### src/rtl/seq_pkg.sv
// seq_pkg: shared types and defaults for the serial
// sequence-detector front end and its benches.
package seq_pkg;

    typedef enum logic {
        S_IDLE  = 1'b0,
        S_SHIFT = 1'b1
    } ser_state_t;

    localparam int SEQ_WIDTH_DEFAULT = 16;

endpackage

### src/rtl/seq_shift_reg.sv
// seq_shift_reg: WIDTH-bit loadable right-shift register.
// Load wins over shift; bit 0 is exposed as q0.
module seq_shift_reg #(
    parameter int WIDTH = 16
) (
    input  logic             clk,
    input  logic             rst,
    input  logic             load,
    input  logic             shift,
    input  logic [WIDTH-1:0] d,
    output logic             q0
);

    logic [WIDTH-1:0] shreg_q;
    logic [WIDTH-1:0] shreg_d;

    // next value: parallel load, else shift toward bit 0
    always_comb begin
        shreg_d = shreg_q;
        if (load) begin
            shreg_d = d;
        end else if (shift) begin
            shreg_d = {1'b0, shreg_q[WIDTH-1:1]};
        end
    end

    // storage, cleared asynchronously
    always_ff @(posedge clk or posedge rst) begin
        if (rst) begin
            shreg_q <= '0;
        end else begin
            shreg_q <= shreg_d;
        end
    end

    assign q0 = shreg_q[0];

endmodule

### src/rtl/seq_serializer.sv
// seq_serializer: parallel words in over valid/ready,
// one bit per clock out LSB first, one-word hold buffer.
module seq_serializer
    import seq_pkg::*;
#(
    parameter int WIDTH = SEQ_WIDTH_DEFAULT
) (
    input  logic             clk,
    input  logic             rst,
    input  logic [WIDTH-1:0] in_data,
    input  logic             in_valid,
    output logic             in_ready,
    output logic             ser_bit,
    output logic             ser_valid,
    output logic             word_start,
    output logic             busy
);

    localparam int CW = $clog2(WIDTH);
    localparam logic [CW-1:0] LAST = CW'(WIDTH - 1);

    ser_state_t       state_q;
    ser_state_t       state_d;
    logic [CW-1:0]    cnt_q;
    logic [CW-1:0]    cnt_d;
    logic [WIDTH-1:0] hold_data_q;
    logic [WIDTH-1:0] hold_data_d;
    logic             hold_full_q;
    logic             hold_full_d;

    logic             acc;
    logic             last;
    logic             sr_load;
    logic             sr_shift;
    logic [WIDTH-1:0] sr_d;
    logic             sr_q0;

    assign acc  = in_valid && in_ready;
    assign last = (cnt_q == LAST);

    // next state: idle load, mid-word shift/hold, last-bit reload
    always_comb begin
        state_d     = state_q;
        cnt_d       = cnt_q;
        hold_data_d = hold_data_q;
        hold_full_d = hold_full_q;
        sr_load     = 1'b0;
        sr_shift    = 1'b0;
        sr_d        = in_data;
        unique case (state_q)
            S_IDLE: begin
                if (acc) begin
                    sr_load = 1'b1;
                    cnt_d   = '0;
                    state_d = S_SHIFT;
                end
            end
            S_SHIFT: begin
                if (!last) begin
                    sr_shift = 1'b1;
                    cnt_d    = cnt_q + 1'b1;
                    if (acc) begin
                        hold_data_d = in_data;
                        hold_full_d = 1'b1;
                    end
                end else if (hold_full_q) begin
                    // held word drains first; in_ready is low here
                    sr_load     = 1'b1;
                    sr_d        = hold_data_q;
                    hold_full_d = 1'b0;
                    cnt_d       = '0;
                end else if (acc) begin
                    sr_load = 1'b1;
                    cnt_d   = '0;
                end else begin
                    state_d = S_IDLE;
                end
            end
        endcase
    end

    // FSM, bit counter and holding buffer registers
    always_ff @(posedge clk or posedge rst) begin
        if (rst) begin
            state_q     <= S_IDLE;
            cnt_q       <= '0;
            hold_data_q <= '0;
            hold_full_q <= 1'b0;
        end else begin
            state_q     <= state_d;
            cnt_q       <= cnt_d;
            hold_data_q <= hold_data_d;
            hold_full_q <= hold_full_d;
        end
    end

    seq_shift_reg #(
        .WIDTH (WIDTH)
    ) u_shreg (
        .clk   (clk),
        .rst   (rst),
        .load  (sr_load),
        .shift (sr_shift),
        .d     (sr_d),
        .q0    (sr_q0)
    );

    // outputs decoded from registers only
    assign ser_valid  = (state_q == S_SHIFT);
    assign ser_bit    = ser_valid && sr_q0;
    assign word_start = ser_valid && (cnt_q == '0);
    assign busy       = ser_valid || hold_full_q;
    assign in_ready   = !hold_full_q && !rst;

endmodule

### config.mk
export PLATFORM = ihp-sg13g2
export DESIGN_NAME = seq_serializer
export DESIGN_NICKNAME = d
export VERILOG_FILES = /design/src/rtl/seq_pkg.sv /design/src/rtl/seq_shift_reg.sv /design/src/rtl/seq_serializer.sv
export SDC_FILE = /design/constraint.sdc
export NUM_CORES = 1
export LEC_CHECK = 0
export BUFFER_PORTS_ARGS = -buffer_cell sg13g2_buf_2
export CAP_MARGIN = 20
export CORE_ASPECT_RATIO = 0.75
export CORE_MARGIN = 25
export CORE_UTILIZATION = 55
export CTS_CLUSTER_SIZE = 6
export DETAILED_ROUTE_END_ITERATION = 8
export GPL_ROUTABILITY_DRIVEN = 0
export HOLD_SLACK_MARGIN = 0.02
export PLACE_DENSITY = 0.78
export SLEW_MARGIN = 5
export SYNTH_ARGS = -nofsm -noshare
export SYNTH_HDL_FRONTEND = slang
export SYNTH_SLANG_ARGS = --single-unit
### constraint.sdc
create_clock -name clk -period 1.3 [get_ports clk]
set_input_delay 0.26 -clock clk [delete_from_list [all_inputs] [get_ports clk]]
set_output_delay 0.26 -clock clk [all_outputs]
set_load 0.05 [all_outputs]
==> impl_metrics.csv <==
group,metric,value,unit
status,outcome,"completed",
die,well_tap_cell_count,0,
hold_path,hold_path.class,"input port to register",
yosys,synth_top_cell_area_share,52.54,%
power_and_ir_drop,switchingPower,0.001438,W
detailed_routing,first_pass_iters,4,
clock_tree,htree_num_levels,3,
die,die-height,119.5,um
layout,antenna_cells,0,
yosys,number_of_synthesized_register_bits,38,
setup_path,critical_path_class,"register to register",
yosys,synth.cell_area,0.003544,mm^2
hold_path,worst_hold_path.endpoint,"hold_data_q[0]$_DFFE_PP0P_",
detailed_routing,vias_per_cell,6.655,
detailed_routing,postRouteAntennaNets,0,
setup_path,critical_path.top_delay_family,"simple AND/OR/NAND/NOR gates",
setup_path,endpoint_kind,"register",
power_and_ir_drop,static-leakage-power,172.0,nW
clock_tree,cts.hold.buffers_added,0,
yosys,synth.yosys.seq_area_share,52.54,%
yosys,synthesis.area_per_instance,19.05,um^2
power_and_ir_drop,internal_power,0.003279,W
detailed_routing,drc,0,
detailed_routing,drt-wirelength-per-cell,27.37,um
die,initial_core_util,56.51,%
clock_tree,cts_inserted_buffers,9,
clock_tree,tritoncts,"built",
setup_path,reg2reg_from,"cnt_q[3]$_DFF_PP0_",
clock_tree,insertion_delay,0.22,ns
power_and_ir_drop,netSwitchingFraction,30.48,%
setup_path,r2r.worst_path.cells,5,
layout,most-common-layout-cells,"dfrbpq_1, o21ai_1, buf_2",
timing,drv_slew,0,
timing,timing.max_slew.rel_slack,90.24,%
setup_path,critical_path.n_buffers_inverters,1,
power_and_ir_drop,pwr-share-comb,34.4,%
setup_path,critical_path.reg2reg.endpoint,"u_shreg.shreg_q[12]$_DFFE_PP0P_",
power_and_ir_drop,powerDensity,1210,mW/mm^2
global_route,grt.total_usage,5.644,%
hold_path,worstHoldStart,"in_data[0]",
timing,maxClockFrequency,834.1,MHz
timing,fanout_violations,0,
yosys,synthCells,186,
layout,layout-drive-gt1-share,20.26,%
setup_path,reg2reg_slack,0.10,ns
job,cap_violations,0,
timing,final_hold_viol_count,0,
layout,instances_no_fill,232,
setup_path,cpPeakStageDelay,0.26,ns
timing,period_needed,1.199,ns
hold_path,timing.hold.worst_path_depth,2,
power_and_ir_drop,peakVddDrop,5978,uV
global_route,grt_pass1_wl,10640,um
timing,setup_violations_final,0,
global_route,antenna_found_initial,0,
setup_path,critical_path_required,1.40,ns
global_route,gr-total-overflow,0,
die,die_width,142.7,um
layout,flow.area_growth_from_synthesis,10.04,%
setup_path,path_cells,"and4_2 > nand2_2 > buf_2 > a221oi_1 > o21ai_1",
layout,n_fill_cell,316,
timing,slew_at_the_pin_with_the_worst_max_slew_slack,0.2448,ns
clock_tree,cts.path.max_buffers,2,
timing,fin_skew,0.005421,ns
timing,finalCritPeriodShare,92.22,%
global_route,first_global_vias,1683,
place,post-dp-hpwl,4777,um
setup_path,worst-endpoint-arrival,1.30,ns
setup_path,crit_fanout,8,
clock_tree,clock-sinks,38,
layout,fin_nets,251,
place,place_inst,219,
yosys,netlist-cell-type-count,24,
detailed_routing,first_iter_violations,107,
detailed_routing,vias,1544,
setup_path,worst_path_max_delay_cell,"dfrbpq_1",
timing,grt_setup_unrepaired,"no",
yosys,synth_largest_area_cell,"dfrbpq_1",
timing,tns,0,ns
yosys,ys.warnings.count,1,
detailed_routing,routed_wl,6349,um
yosys,synth_top_cells_by_area,"dfrbpq_1, mux2_1, o21ai_1",
clock_tree,cts_root_buf,"buf_4",
power_and_ir_drop,p_seq_share,54.6,%
die,design.portCount,24,
yosys,synth_nets,205,
place,port-buffer-count,23,
die,fp.dieArea,0.01705,mm^2
layout,final_common_cell,"dfrbpq_1",
global_route,grt_max_degree,9,
setup_path,critical_path.startpoint_type,"register",
power_and_ir_drop,clock_network_fraction_of_design_power,11.0,%
die,core.rowCount,18,
die,core_area,0.006271,mm^2
clock_tree,clkSlewWorstSetupHoldPaths,0.04,ns
## cells in the mapped netlist
library cell,number
nor2_1,2
mux2_1,17
a221oi_1,15
xnor2_1,2
a22oi_1,3
dfrbpq_1,38
and2_1,17
nor4_1,1
nand2b_2,2
nor2_2,2
and4_1,1
nand2_2,1
a21oi_2,1
buf_4,3
nand2b_1,2
inv_1,6
a21o_1,1
buf_1,1
o21ai_1,34
buf_2,3
nand2_1,20
buf_8,7
a21oi_1,3
nand3_1,4
## registers in the layout, summed over array words and instances, names as in the netlist
signal / cells
cnt_q: 4
hold_full_q: 1
hold_data_q: 16
u_shreg.shreg_q: 16
ser_valid: 1
## power groups by stage
stage / Sequential [W] / Clock, W / Combinational (W)
after floorplan: 0.00255 / 0 / 0.00135
after global placement: 0.00257 / 0 / 0.00149
after detailed placement: 0.00259 / 0 / 0.00158
after CTS: 0.00257 / 0.000532 / 0.00159
after global routing: 0.00262 / 0.000589 / 0.00180
final: 0.00257 / 0.000519 / 0.00162
## worst max-delay path by stage
| stage | startpoint | to | cells after the start |
|---|---|---|---|
| after floorplan | ser_valid$_DFF_PP0_ | u_shreg.shreg_q[0]$_DFFE_PP0P_ | 7 |
| after global placement | cnt_q[3]$_DFF_PP0_ | u_shreg.shreg_q[12]$_DFFE_PP0P_ | 5 |
| after detailed placement | cnt_q[1]$_DFF_PP0_ | u_shreg.shreg_q[12]$_DFFE_PP0P_ | 5 |
| after CTS | ser_valid$_DFF_PP0_ | word_start | 4 |
| after global routing | cnt_q[3]$_DFF_PP0_ | u_shreg.shreg_q[12]$_DFFE_PP0P_ | 5 |
| final | cnt_q[3]$_DFF_PP0_ | u_shreg.shreg_q[12]$_DFFE_PP0P_ | 5 |
## kinds of logic (layout without fill, tap and decap cells)
group	after synthesis	after routing	share of synthesized area [%]
DFF	38	38	52.54
buffers and inverters	20	66	7.783
muxes	17	17	8.705
and+or+nand+nor	52	52	12.85
AOI/OAI and AO/OA	57	57	17.30
xor gates and xnor gates	2	2	0.8193
## what timing repair did
action / CTS / global route
gates resized for setup: 0 / 5
setup endpoints to repair: 0 / 17
hold endpoints to repair: 0 / 0
setup buffers: 0 / 2
## metrics by stage
step | hold WS, ns | util, % | worst slack (ns) | total power [W] | instance area, um^2
after global placement | 0.2704 | 59.38 | 0.1630 | 0.004065 | 3723
after floorplan | 0.2640 | - | 0.1012 | 0.003902 | 3554
final | 0.2361 | 62.18 | 0.1011 | 0.004717 | 3899
after CTS | 0.2262 | 61.63 | 0.03110 | 0.004697 | 3865
after detailed placement | 0.2770 | 59.38 | 0.04319 | 0.004172 | 3723
after global routing | 0.2076 | 62.18 | 0.009610 | 0.005009 | 3899
## final cells by class
cell class | instances | area [um^2] | share of cell area (%)
clock inverter | 2 | 10.89 | 0.2792
inverter | 6 | 32.66 | 0.8376
sequential | 38 | 1863 | 47.79
multi-input combinational | 128 | 1419 | 36.39
clock buffer | 9 | 130.6 | 3.350
timing repair buffer | 49 | 442.7 | 11.35
## metal layers
layer | track usage, % | wire length [um]
Metal5 | 0 | 8
Metal4 | 0.1099 | 123
Metal3 | 8.842 | 2758
Metal2 | 14.23 | 3459
No activity file was read; power rests on OpenSTA's default activity.
